## config.mk

```make
export PLATFORM = ihp-sg13g2
export DESIGN_NAME = fired_tag_fifo
export DESIGN_NICKNAME = d
export VERILOG_FILES = /design/src/rtl/fired_tag_fifo.sv
export SDC_FILE = /design/constraint.sdc
export NUM_CORES = 1
export LEC_CHECK = 0
export BUFFER_PORTS_ARGS = -buffer_cell sg13g2_buf_2
export CAP_MARGIN = 0
export CORE_AREA = 20 20 83 86
export DETAILED_ROUTE_END_ITERATION = 7
export DIE_AREA = 0 0 103 106
export PLACE_DENSITY = 0.44
export SETUP_SLACK_MARGIN = 0.1
export SLEW_MARGIN = 10
export SYNTH_ARGS = -nofsm -noshare
export SYNTH_HDL_FRONTEND = slang
export SYNTH_SLANG_ARGS = --single-unit
```

## constraint.sdc

```tcl
create_clock -name clk -period 0.94 [get_ports clk]
set_input_delay 0.141 -clock clk [delete_from_list [all_inputs] [get_ports clk]]
set_output_delay 0.141 -clock clk [all_outputs]
set_load 0.01 [all_outputs]
```

## src/rtl/fired_tag_fifo.sv

```systemverilog
// fired_tag_fifo: queue of fired-neuron tags for one timestep, with duplicate suppression.
// Latency: an accepted tag is visible on src_tag the cycle after its enqueue edge; the head is first-word-fall-through.
// Backpressure: no ready signal. Enqueues arriving while full are dropped and set the sticky overflow flag.
//
// Ports:
//   clk, asyn_reset      - rising-edge clock; asynchronous active-high reset
//   flush                - synchronous clear of queue and pending bitmap (timestep boundary)
//   enq_valid, enq_tag   - fired tag from the neuron update stage
//   req_deq              - consumer pops the head this cycle (samples src_tag in the same cycle)
//   src_tag              - head entry (0 when empty)
//   fifo_empty/fifo_full - count == 0 / count == depth
//   count                - number of queued entries
//   dup_drop             - one-cycle pulse: previous cycle's enqueue was a repeat within this timestep
//   overflow, underflow  - sticky drop/empty-pop indicators, cleared only by reset
module fired_tag_fifo #(
  parameter int numneurons = 2,
  parameter int tagbits    = 1,
  parameter int depth      = 2,
  parameter int ptrbits    = 1
) (
  input  logic               clk,
  input  logic               asyn_reset,
  input  logic               flush,
  input  logic               enq_valid,
  input  logic [tagbits-1:0] enq_tag,
  input  logic               req_deq,
  output logic [tagbits-1:0] src_tag,
  output logic               fifo_empty,
  output logic               fifo_full,
  output logic [ptrbits:0]   count,
  output logic               dup_drop,
  output logic               overflow,
  output logic               underflow
);

  // The pending bitmap spans the whole tag space so any enq_tag value indexes
  // it safely; bits at or above numneurons are never set.
  localparam int                 tagspace = 1 << tagbits;
  localparam logic [tagbits:0]   tag_lim  = (tagbits+1)'(numneurons);
  localparam logic [ptrbits-1:0] ptr_last = ptrbits'(depth - 1);
  localparam logic [ptrbits:0]   cnt_full = (ptrbits+1)'(depth);

  logic [tagbits-1:0]  mem [depth];
  logic [ptrbits-1:0]  rd_ptr;
  logic [ptrbits-1:0]  wr_ptr;
  logic [ptrbits:0]    cnt;
  logic [tagspace-1:0] pending;

  logic not_empty;
  logic tag_in_range;
  logic tag_pending;
  logic enq_try;
  logic deq_ok;
  logic space_ok;
  logic enq_ok;

  // Explicit wrap so non-power-of-two depths cycle through 0..depth-1 only.
  function automatic logic [ptrbits-1:0] next_ptr(input logic [ptrbits-1:0] p);
    return (p == ptr_last) ? '0 : p + ptrbits'(1);
  endfunction

  assign not_empty    = (cnt != '0);
  assign tag_in_range = ({1'b0, enq_tag} < tag_lim);
  assign tag_pending  = pending[enq_tag];

  // enq_try: a legal tag is offered and no flush is in progress. The duplicate
  // test is applied before the space test, so a repeat seen while full only
  // raises dup_drop.
  assign enq_try  = enq_valid && !flush && tag_in_range;
  assign deq_ok   = req_deq && !flush && not_empty;
  // A full queue still accepts when the head leaves on the same edge. An empty
  // queue never bypasses: deq_ok is low there, so the enqueue alone lands.
  assign space_ok = (cnt != cnt_full) || deq_ok;
  assign enq_ok   = enq_try && !tag_pending && space_ok;

  always_ff @(posedge clk or posedge asyn_reset) begin
    if (asyn_reset) begin
      rd_ptr    <= '0;
      wr_ptr    <= '0;
      cnt       <= '0;
      pending   <= '0;
      dup_drop  <= 1'b0;
      overflow  <= 1'b0;
      underflow <= 1'b0;
    end else if (flush) begin
      // Sticky flags survive the timestep boundary.
      rd_ptr   <= '0;
      wr_ptr   <= '0;
      cnt      <= '0;
      pending  <= '0;
      dup_drop <= 1'b0;
    end else begin
      dup_drop <= enq_try && tag_pending;
      if (enq_try && !tag_pending && !space_ok) begin
        overflow <= 1'b1;
      end
      if (req_deq && !not_empty) begin
        underflow <= 1'b1;
      end
      if (enq_ok) begin
        wr_ptr           <= next_ptr(wr_ptr);
        pending[enq_tag] <= 1'b1;
      end
      // Pending bits are left set on dequeue: a neuron fires at most once per
      // timestep, so only flush re-arms it.
      if (deq_ok) begin
        rd_ptr <= next_ptr(rd_ptr);
      end
      if (enq_ok && !deq_ok) begin
        cnt <= cnt + (ptrbits+1)'(1);
      end else if (deq_ok && !enq_ok) begin
        cnt <= cnt - (ptrbits+1)'(1);
      end
    end
  end

  // Storage has no reset; stale entries are masked by cnt.
  always_ff @(posedge clk) begin
    if (enq_ok) begin
      mem[wr_ptr] <= enq_tag;
    end
  end

  assign src_tag    = not_empty ? mem[rd_ptr] : '0;
  assign fifo_empty = !not_empty;
  assign fifo_full  = (cnt == cnt_full);
  assign count      = cnt;

endmodule

```

# Word level (Yosys, flattened, before mapping)

Memory sizes are Yosys's and may differ from the RTL's.
Index checks and enable logic that the tools add are counted.

Register bits: 9
Memory bits (writable): 2
Output and inout port bits: 8
Word-level logic and storage cells: 61
Memories: 1

$add $sub $neg: 4
Order comparisons: 2
Equality and inequality tests: 2
Muxes and demuxes: 19
Bitwise logic cells: 2
Reductions and logical operators: 24

Memories:

| name | depth | width | rd ports | clocked after memory_dff | write ports | line | text |
|---|---|---|---|---|---|---|---|
| mem  | 2     | 1     | 1        | 0                        | 1           | 43   | `logic [tagbits-1:0] mem [depth];` |

Operators with widths:

| operator                                                    | count |
|---|---|
| 2-to-1 mux 1 bit                                            | 13 |
| logical AND 1 bit                                           | 11 |
| 2-to-1 mux 2 bit                                            | 5 |
| zero test 1 bit                                             | 6 |
| nonzero test 2 bit                                          | 3 |
| AND reduction 2 bit                                         | 2 |
| nonzero test 3 bit                                          | 1 |
| adder 1 bit (second input constant)                         | 2 |
| adder 2 x 1 -> 2 bit (second input constant)                | 1 |
| == test 2 bit (second input constant)                       | 1 |
| less-than comparator 1 x 2 -> 1 bit (second input constant) | 1 |
| != test 2 bit (second input constant)                       | 1 |
| bitwise OR 2 bit                                            | 1 |
| subtractor 2 x 1 -> 2 bit (second input constant)           | 1 |
| demux 1 bit (select 1 bit)                                  | 1 |
| greater-or-equal comparator 1 bit (second input constant)   | 1 |
| logical OR 1 bit                                            | 1 |
| NOT 1 bit                                                   | 1 |

# Depth between registers and ports, before layout

Gate-level depths: netlist (run 1).

Word-level depth: 10
Mapped depth: 4

# Worst setup path before layout (run 1)

Ideal clock, no wire load.

Path type: register to register
Start point: register cnt[1] (netlist: count[1])
End point: memory mem[0]
Setup time: 0.122 ns
Arrival time: 0.809 ns
Path slack: 0.010 ns
Cell stages (with the launch flop): 5
Cell sequence: dfrbpq_1 nor2b_1 nand2b_1 nand3b_1 mux2_1

Longest elaborated chain between the ends: 6
Elaborated cells between the ends (all ways): 7

Ends and longest elaborated chain:

| element                                    | line | text |
|---|---|---|
| from (decl)                                | 46   | `logic [ptrbits:0] cnt;` |
| from (signal assigned)                     | 110  | `cnt <= cnt + (ptrbits+1)'(1);` |
| from (signal assigned)                     | 112  | `cnt <= cnt - (ptrbits+1)'(1);` |
| nonzero test 2 bit                         | 62   | `assign not_empty = (cnt != '0);` |
| logical AND 1 bit                          | 70   | `assign deq_ok = req_deq && !flush && not_empty;` |
| logical OR 1 bit (*)                       | 73   | `assign space_ok = (cnt != cnt_full) \|\| deq_ok;` |
| logical AND 1 bit (*)                      | 74   | `assign enq_ok = enq_try && !tag_pending && space_ok;` |
| 2-to-1 mux 1 bit (*)                       | 119  | `if (enq_ok) begin` |
| 2-to-1 mux 1 bit (not written as such) (*) | 120  | `mem[wr_ptr] <= enq_tag;` |
| to (decl)                                  | 43   |  |

Every way passes the cells marked *; elsewhere a longest branch is shown, timed or not.

# Final worst setup path (run 1)

Start point: register pending[1]
End point: register cnt[1] (netlist: count[1])

Longest elaborated chain between the ends: 8
Elaborated cells between the ends (all ways): 11

Ends and longest elaborated chain:

| element                                                       | line     | text |
|---|---|---|
| from (decl)                                                   | 47       | `logic [tagspace-1:0] pending;` |
| from (signal assigned)                                        | 81       | `pending <= '0;` |
| from (signal assigned)                                        | 90       | `pending <= '0;` |
| from (signal, indexed assignment)                             | 102      | `pending[enq_tag] <= 1'b1;` |
| 2-to-1 mux 1 bit (not written as such) (*) (2 in series)      | 64       | `assign tag_pending = pending[enq_tag];` |
| zero test 1 bit (*)                                           | 74       |  |
| logical AND 1 bit (*) (2 in series)                           | 74       |  |
| logical AND 1 bit / zero test 1 bit (equally long branches)   | 109, 111 |  |
| 2-to-1 mux 2 bit / logical AND 1 bit (equally long branches)  | 109, 111 |  |
| 2-to-1 mux 2 bit / nonzero test 3 bit (equally long branches) | --       |  |

Every way passes the cells marked *; elsewhere a longest branch is shown, timed or not. The select of a mux whose other input is x is not followed.
A chain may end at the register's enable or synchronous reset.

==> metrics.txt, run 1 <==
Fin. Hold Viols 0; data arrival time of the worst path 960 ps; pre-CTS setup slack -4.56 ps; placed cells 79; sum of routed wire length over all layers 1990 um; number of failing setup endpoints in the final timing report 0; syn avg cell area 18.0 sq um; Longest Clk Path Bufs 2; final net count 96; width of the die 103 um; Synth Warn # 1; layout cell share with drive strength beyond 1 30.3%; type of origin of the critical path flop; number of well taps 0; pins over their fanout limit 0; 1st-iter DRT viols 20; root buffer selected by CTS buf_2; post-DP HPWL 1430 um; Worst-Skew Late Latency 180 ps; run status finished clean; cell with the most instances after synthesis dfrbpq_1; Clock Sinks 11; Congestion Overflow GR 0; library cells used by synthesis 21; area leader, netlist dfrbpq_1; CP Data Required Time 990 ps; router iterations before antenna repair 4; part of the cycle the worst path needs 97.1%; Rel. slew slack 95.2%; count of nets left with antenna violations after detail routing 0; GRT Resource Usage Total 2.69%; growth of design area from synthesis to finish 33.7%; Hold Path Class in -> reg; highest clock rate 1100 MHz; antenna diode instance count 0; fraction of the yosys area taken by sequential cells 55.3%; clock period minus worst slack 912 ps; clock skew after layout 14.5 ps; TritonCTS clock tree done; via-per-instance ratio 5.33; most instantiated flip-flop cell in the synthesis netlist dfrbpq_1; max-slew violation total from the final report 0; fin util 34.5%; number of I/O pins 14; setup repair after global routing missed its margin yes; DRC viols 0; setup TNS 0 ps; Die Footprint 10900 sq um; worst setup margin 27.7 ps; cell area after technology mapping 974 sq um; maximum number of pins on one net before global-route repair 8; Tot Pwr 1.00 mW; first-pass GRT wire length 2920 um; Final Instance Count excl. Fillers 89; clock-pin slew of the registers on the worst-case setup and hold paths 80 ps; cell types with the largest area share after synthesis dfrbpq_1, a21oi_1, mux2_1; number of cells produced by synthesis 54; leakage 158 nW; number of maximum-capacitance violations 0; CTS Buf Count 3; gpl congestion 0.494; routed vias 474; Initial Utilization 25.8%; type of element capturing the critical path flop; vias in the first global route 447; peak fanout along the critical path 2; fraction of post-synthesis cell area in the top cell type by area 55.3%; antenna violations before repair 0; die height 106 um; maximum vdd ir drop 1250 uV; Pwr Density 767 nW/um^2; Tightest Pin Transition 121 ps; average routed wire per standard cell 22.4 um; port buffer count 13; H-Tree Depth 1; Core Box Area 3770 sq um; flip-flop and latch count after synthesis 11; count of hold buffers inserted by post-cts repair 0; Commonest cells post-synth dfrbpq_1, a21oi_1, inv_1; Critical Setup Path Class reg -> reg; count of standard-cell rows 16
-- worst max-delay path: stages, from the launching register on --
cell and delay, ps:
dfrbpq_1 200, mux2_1 130, buf_1 80, o21ai_1 120, a21oi_1 120, nor4_2 130
-- repair_timing --
item,CTS,global route
setup buffers,2,4
setup endpoints to repair,7,10
gates resized for setup,2,5
pin swaps,6,4
-- layout by cell type, fill, tap and decap left out, drive strengths merged --
master  count
mux2        3
a221oi      1
a21oi       6
xnor2       2
and4        1
or2         1
nor4        1
tiehi       2
nand3b      2
o21ai       2
buf        33
nor2        4
a21o        2
nand2b      4
nand2       1
dfrbpq     11
nor2b       4
and2        1
nand3       2
inv         6
-- per-stage QoR --
stage | cell area (sq um) | hold slack, ps
floorplan | 987 | 194
global placement | 1190 | 272
detailed placement | 1190 | 276
CTS | 1240 | 95.0
global route | 1300 | 90.7
finish | 1300 | 103
-- layout make-up --
cell class,count,area (sq um)
inverter,5,27.2
timing repair buffer,30,261
fill,264,2470
sequential,11,543
multi-input combinational,37,425
tie,2,14.5
clock inverter,1,5.44
clock buffer,3,27.2
-- registers in the layout (all words and copies together), names as in the netlist --
signal     count
count          2
mem            2
pending        2
dup_drop       1
overflow       1
rd_ptr         1
underflow      1
wr_ptr         1
-- cells by family after synthesis --
group / after synthesis / share of synthesized area [%]
and+or+nand+nor: 21 / 21.0
AOI/OAI and AO/OA: 11 / 11.5
DFF: 11 / 55.3
buffers and inverters: 5 / 2.79
muxes: 3 / 5.59
xor gates and xnor gates: 2 / 2.98
other: 1 / 0.745
-- routing by layer --
| metal | GRT usage [%] | share of wire (%) | vias to the layer above | wire (um) |
|---|---|---|---|---|
| Metal4 | 0 | 1.5 | 0 | 29 |
| Metal3 | 5.10 | 49 | 6 | 969 |
| Metal1 | - | - | 259 | - |
| Metal5 | 0 | 0 | - | 0 |
| Metal2 | 5.70 | 50 | 209 | 991 |
-- final timing paths --
| kind | startpoint | end | slack [ps] | cells after the start |
|---|---|---|---|---|
| hold / removal | flush | count[0]$_DFFE_PP0P_ | 100 | 2 |
| setup reg to reg | pending[1]$_DFFE_PP0P_ | count[1]$_DFFE_PP0P_ | 30 | 5 |
| setup / recovery | pending[1]$_DFFE_PP0P_ | count[1]$_DFFE_PP0P_ | 30 | 5 |
| max in group asynchronous | asyn_reset | underflow$_DFFE_PP0P_ | 510 | 3 |
| hold reg to reg | underflow$_DFFE_PP0P_ | underflow$_DFFE_PP0P_ | 290 | 1 |
| min in group asynchronous | asyn_reset | pending[1]$_DFFE_PP0P_ | 230 | 2 |
-- power breakdown --
part	total [mW]	switching [mW]	internal [mW]
Clock	0.179	0.112	0.0674
Combinational	0.121	0.0548	0.0657
Sequential	0.700	0.0168	0.683
Total	1.00	0.183	0.816
Note: power is estimated with default switching activity, not from simulation.
==> run 2, diff against run 1 <==
--- a/config.mk
+++ b/config.mk
@@ -11,7 +11,6 @@
 export DETAILED_ROUTE_END_ITERATION = 7
 export DIE_AREA = 0 0 103 106
 export PLACE_DENSITY = 0.44
-export SETUP_SLACK_MARGIN = 0.1
 export SLEW_MARGIN = 10
 export SYNTH_ARGS = -nofsm -noshare
 export SYNTH_HDL_FRONTEND = slang
==> run 2 against run 1 <==
Compared with the run above: register-to-register slack improved by 40 ps; fmax up 4.4%; non-clock buffer count fell by 2; highest routed layer unchanged; clock power is 4% lower; design area shrank 2.6%; total power decreased by 1.3%; global-route usage fell by 0.087 points; routed wire length decreased by 7.7%.
==> metrics.txt, run 2 (synthesis results as in run 1) <==
type of origin of the critical path flop (unchanged); setup repair after global routing missed its margin no (was yes); data arrival time of the worst path 920 ps (was 960 ps); worst hold path startpoint flush (unchanged); count of standard-cell rows 16 (unchanged); leakage 160 nW (was 158 nW); highest clock rate 1140 MHz (was 1100 MHz); worst r2r path cells 4 (was 5); worst setup margin 66.0 ps (was 27.7 ps); max-slew violation total from the final report 0 (unchanged); maximum vdd ir drop 3380 uV (was 1250 uV); gpl congestion 0.485 (was 0.494); Core Box Area 3770 sq um (unchanged); Clock Sinks 11 (unchanged); setup TNS 0 ps (unchanged); part of the cycle the worst path needs 93.0% (was 97.1%); final net count 94 (was 96); Tot Pwr 0.986 mW (was 1.00 mW); root buffer selected by CTS buf_2 (unchanged); layout cell share with drive strength beyond 1 28.7% (was 30.3%); count of nets left with antenna violations after detail routing 0 (unchanged); pins over their fanout limit 0 (unchanged); Tightest Pin Transition 140 ps (was 121 ps); die height 106 um (unchanged); post-DP HPWL 1480 um (was 1430 um); growth of design area from synthesis to finish 30.2% (was 33.7%); Hold Path Class in -> reg (unchanged); antenna diode instance count 0 (unchanged); number of failing setup endpoints in the final timing report 0 (unchanged); number of well taps 0 (unchanged); number of maximum-capacitance violations 0 (unchanged); maximum number of pins on one net before global-route repair 8 (unchanged); setup slack of the most critical reg-to-reg path 70 ps (was 30 ps); DRC viols 0 (unchanged); first-pass GRT wire length 2980 um (was 2920 um); reg2reg start pending[0]$_DFFE_PP0P_ (was pending[1]$_DFFE_PP0P_); via-per-instance ratio 5.29 (was 5.33); average routed wire per standard cell 21.1 um (was 22.4 um); end point of the most critical hold path count[0]$_DFFE_PP0P_ (unchanged); Worst-Skew Late Latency 170 ps (was 180 ps); number of cells on the worst hold path 2 (unchanged); Rel. slew slack 94.4% (was 95.2%); Initial Utilization 25.8% (unchanged); type of element capturing the critical path flop (unchanged); total area of multi-input combinational cells 421 sq um (was 425 sq um); Critical Setup Path Class reg -> reg (unchanged); routed vias 460 (was 474); CTS Buf Count 3 (unchanged); Congestion Overflow GR 0 (unchanged); leading cell types in the layout, fill and taps excluded buf_2, dfrbpq_1, buf_1 (was buf_2, buf_1, dfrbpq_1); clock-pin slew of the registers on the worst-case setup and hold paths 80 ps (about the same); router iterations before antenna repair 4 (unchanged); Fin. Hold Viols 0 (unchanged); Die Footprint 10900 sq um (unchanged); count of hold buffers inserted by post-cts repair 0 (unchanged); clock period minus worst slack 874 ps (was 912 ps); H-Tree Depth 1 (unchanged); run status finished clean (unchanged); Pwr Density 778 nW/um^2 (was 767 nW/um^2); count of filler cells inserted in the layout 259 (was 264); RR Endpoint mem[0]$_DFFE_PP_ (was count[1]$_DFFE_PP0P_); Longest Clk Path Bufs 2 (unchanged); sum of routed wire length over all layers 1840 um (was 1990 um); GRT Resource Usage Total 2.60% (was 2.69%); clock skew after layout 13.3 ps (was 14.5 ps); number of I/O pins 14 (unchanged); 1st-iter DRT viols 8 (was 20); most common cell after layout, fill and taps aside buf_2 (unchanged); peak fanout along the critical path 7 (was 2); Storage cell area 539 sq um (was 543 sq um); TritonCTS clock tree done (unchanged); port buffer count 13 (unchanged); vias in the first global route 507 (was 447); antenna violations before repair 0 (unchanged); pre-CTS setup slack -15.1 ps (was -4.56 ps); width of the die 103 um (unchanged); CP Data Required Time 990 ps (about the same)
run 2: report_power, final:
part / internal (mW) / total (mW) / switching, mW
registers: 0.682 / 0.698 / 0.0158
clock network: 0.0672 / 0.171 / 0.104
logic: 0.0640 / 0.117 / 0.0529
total: 0.813 / 0.986 / 0.173
run 2: repair_timing:
item	in CTS	in global routing
pin swaps	0	4
setup endpoints to repair	1	5
gates cloned	0	0
resized for setup	1	5
setup buffers	0	2
run 2: through the flow:
step | instance area (sq um) | hold slack [ps] | util, % | cells
floorplan | 982 | 194 | - | 55
global placement | 1200 | 271 | 31.7 | 81
detailed placement | 1200 | 275 | 31.7 | 81
CTS | 1230 | 103 | 32.6 | 85
global route | 1270 | 116 | 33.6 | 87
finish | 1270 | 116 | 33.6 | 87
run 2: how the worst max path moves through the flow:
stage	from	endpoint	slack [ps]	depth (start not counted)
after floorplan	count[1]$_DFFE_PP0P_	mem[0]$_DFFE_PP_	10	4
after global placement	enq_tag	count[1]$_DFFE_PP0P_	-20	6
after detailed placement	enq_tag	count[1]$_DFFE_PP0P_	-20	6
after CTS	pending[0]$_DFFE_PP0P_	count[1]$_DFFE_PP0P_	30	5
after global routing	pending[0]$_DFFE_PP0P_	count[1]$_DFFE_PP0P_	4	5
final	pending[0]$_DFFE_PP0P_	mem[0]$_DFFE_PP_	70	4
run 2: layer usage:
metal   vias to the layer above  track usage, %  routed length, um
Metal1                      256               -                  -
Metal2                      202            5.75                961
Metal3                        2            4.77                873
Metal4                        0               0                  4
Metal5                        -               0                  0
run 2: cell type report:
cell class	instances	area share, %
flip-flops and latches	11	42.5
multi-input cells	37	33.2
repair buffers	28	18.5
clock buffers	3	2.15
inverters	5	2.15
tie cells	2	1.14
clock inverters	1	0.429
run 2: critical path: stages (launching register included):
cell and delay (ps):
dfrbpq_1 200, mux2_1 130, nor2_2 120, nand3b_1 140, mux2_1 150
==> run 3, diff against run 2 <==
--- a/config.mk
+++ b/config.mk
@@ -10,6 +10,7 @@
 export CORE_AREA = 20 20 83 86
 export DETAILED_ROUTE_END_ITERATION = 7
 export DIE_AREA = 0 0 103 106
+export MAX_ROUTING_LAYER = Metal4
 export PLACE_DENSITY = 0.44
 export SLEW_MARGIN = 10
 export SYNTH_ARGS = -nofsm -noshare
==> run 3 against run 2 <==
Compared with the run above: register-to-register slack is essentially flat; global-route usage is 1.1 points higher; utilization unchanged; design area unchanged; cell count unchanged; routed wire length is 0.16% lower; critical path depth increased by 1; sequential cell count unchanged; non-clock buffer count unchanged; fmax down 0.50%; critical endpoint is now count[0]$_DFFE_PP0P_; largest cell class unchanged; highest routed layer unchanged.
==> metrics.txt, run 3 (synthesis results as in run 1) <==
width of the die 103 um (unchanged); first-pass GRT wire length 3010 um (was 2980 um); data arrival time of the worst path 920 ps (about the same); peak fanout along the critical path 7 (unchanged); Worst-Skew Late Latency 170 ps (about the same); 1st-iter DRT viols 7 (was 8); Fin. Hold Viols 0 (unchanged); setup repair after global routing missed its margin no (unchanged); Non-Filler Cell Area, Final 1270 sq um (unchanged); Tightest Pin Transition 140 ps (about the same); maximum vdd ir drop 3380 uV (about the same); run status finished clean (unchanged); type of origin of the critical path flop (unchanged); vias in the first global route 507 (unchanged); most common cell after layout, fill and taps aside buf_2 (unchanged); average routed wire per standard cell 21.1 um (about the same); gpl congestion 0.598 (was 0.485); leakage 160 nW (unchanged); CP Data Required Time 980 ps (was 990 ps); part of the cycle the worst path needs 93.4% (was 93.0%); via-per-instance ratio 5.28 (was 5.29); number of maximum-capacitance violations 0 (unchanged); layout cell share with drive strength beyond 1 28.7% (unchanged); antenna diode instance count 0 (unchanged); Die Footprint 10900 sq um (unchanged); die height 106 um (unchanged); routed vias 459 (was 460); CP Buf/Inv Count 1 (was 0); Slowest-stage cell, CP dfrbpq_1 (unchanged); count of hold buffers inserted by post-cts repair 0 (unchanged); count of standard-cell rows 16 (unchanged); setup TNS 0 ps (unchanged); post-DP HPWL 1480 um (unchanged); Rel. slew slack 94.4% (about the same); Longest Clk Path Bufs 2 (unchanged); root buffer selected by CTS buf_2 (unchanged); number of I/O pins 14 (unchanged); TritonCTS clock tree done (unchanged); Post-Place Cell Area 1200 sq um (unchanged); highest clock rate 1140 MHz (about the same); clock skew after layout 12.4 ps (was 13.3 ps); pins over their fanout limit 0 (unchanged); worst path cell trace mux2_1 > nor2_2 > buf_2 > xnor2_1 > a221oi_1 (was mux2_1 > nor2_2 > nand3b_1 > mux2_1); type of element capturing the critical path flop (unchanged); count of nets left with antenna violations after detail routing 0 (unchanged); DRC viols 0 (unchanged); port buffer count 13 (unchanged); antenna violations before repair 0 (unchanged); Tot Pwr 0.986 mW (about the same); final net count 94 (unchanged); Pwr Density 777 nW/um^2 (was 778 nW/um^2); max-slew violation total from the final report 0 (unchanged); clock-pin slew of the registers on the worst-case setup and hold paths 80 ps (about the same); Hold Path Class in -> reg (unchanged); GRT Resource Usage Total 3.65% (was 2.60%); Clock Sinks 11 (unchanged); Initial Utilization 25.8% (unchanged); CTS Buf Count 3 (unchanged); growth of design area from synthesis to finish 30.2% (unchanged); Critical Setup Path Class reg -> reg (unchanged); slowest cell delay on critical path 200 ps (about the same); maximum number of pins on one net before global-route repair 8 (unchanged); count of filler cells inserted in the layout 259 (unchanged); dominant delay contributor by cell family on the critical path flip-flops (was multiplexers); number of failing setup endpoints in the final timing report 0 (unchanged); Core Box Area 3770 sq um (unchanged); H-Tree Depth 1 (unchanged); leading cell types in the layout, fill and taps excluded buf_2, dfrbpq_1, buf_1 (unchanged); fin util 33.6% (unchanged); sum of routed wire length over all layers 1840 um (about the same); number of well taps 0 (unchanged); Congestion Overflow GR 0 (unchanged); router iterations before antenna repair 4 (unchanged); clock period minus worst slack 878 ps (was 874 ps)
run 3: cell counts in the layout (fill, tap and decap cells not counted):
No cell type changed its count.
run 3: final timing paths:
check	from	endpoint	slack [ps]	cells past startpoint
max in group asynchronous	asyn_reset	underflow$_DFFE_PP0P_	490	3
worst min-delay path	flush	count[0]$_DFFE_PP0P_	120	2
worst max register to register	pending[0]$_DFFE_PP0P_	count[0]$_DFFE_PP0P_	60	5
worst min register to register	underflow$_DFFE_PP0P_	underflow$_DFFE_PP0P_	290	1
min in group asynchronous	asyn_reset	dup_drop$_DFF_PP0_	270	2
worst max-delay path	pending[0]$_DFFE_PP0P_	count[0]$_DFFE_PP0P_	60	5
run 3: power by group:
part           total [mW]  internal, mW  switching, mW
Combinational       0.117        0.0640         0.0530
Sequential          0.698         0.682         0.0159
Clock               0.170        0.0672          0.103
run 3: cell type report:
type	instances	area, sq um	area share (%)
Clock buffer	3	27.2	2.15
Clock inverter	1	5.44	0.429
Inverter	5	27.2	2.15
Multi-Input combinational cell	37	421	33.2
Sequential cell	11	539	42.5
Tie cell	2	14.5	1.14
Timing Repair Buffer	28	234	18.5
run 3: metrics by stage:
stage	std cells	hold WS (ps)	worst slack (ps)
floorplan	55	194	9.67
global placement	81	271	-15.6
detailed placement	81	275	-15.1
CTS	85	103	32.0
global route	87	116	3.99
finish	87	117	61.6
run 3: routing by layer:
layer | part of all wire, % | routed length (um) | up-vias | track usage [%]
Metal5 | 0 | 0 | - | -
Metal4 | 0.27 | 5 | 0 | 0
Metal3 | 48 | 875 | 2 | 4.77
Metal2 | 52 | 954 | 201 | 5.75
Metal1 | - | - | 256 | -
run 3: repair_timing:
item                                    CTS  global route
endpoints found under the setup margin    1             5
gates resized for setup                   1             5
hold endpoints to repair                  0             0
gates cloned                              0             0
setup buffers                             0             2
pin swaps                                 0             4
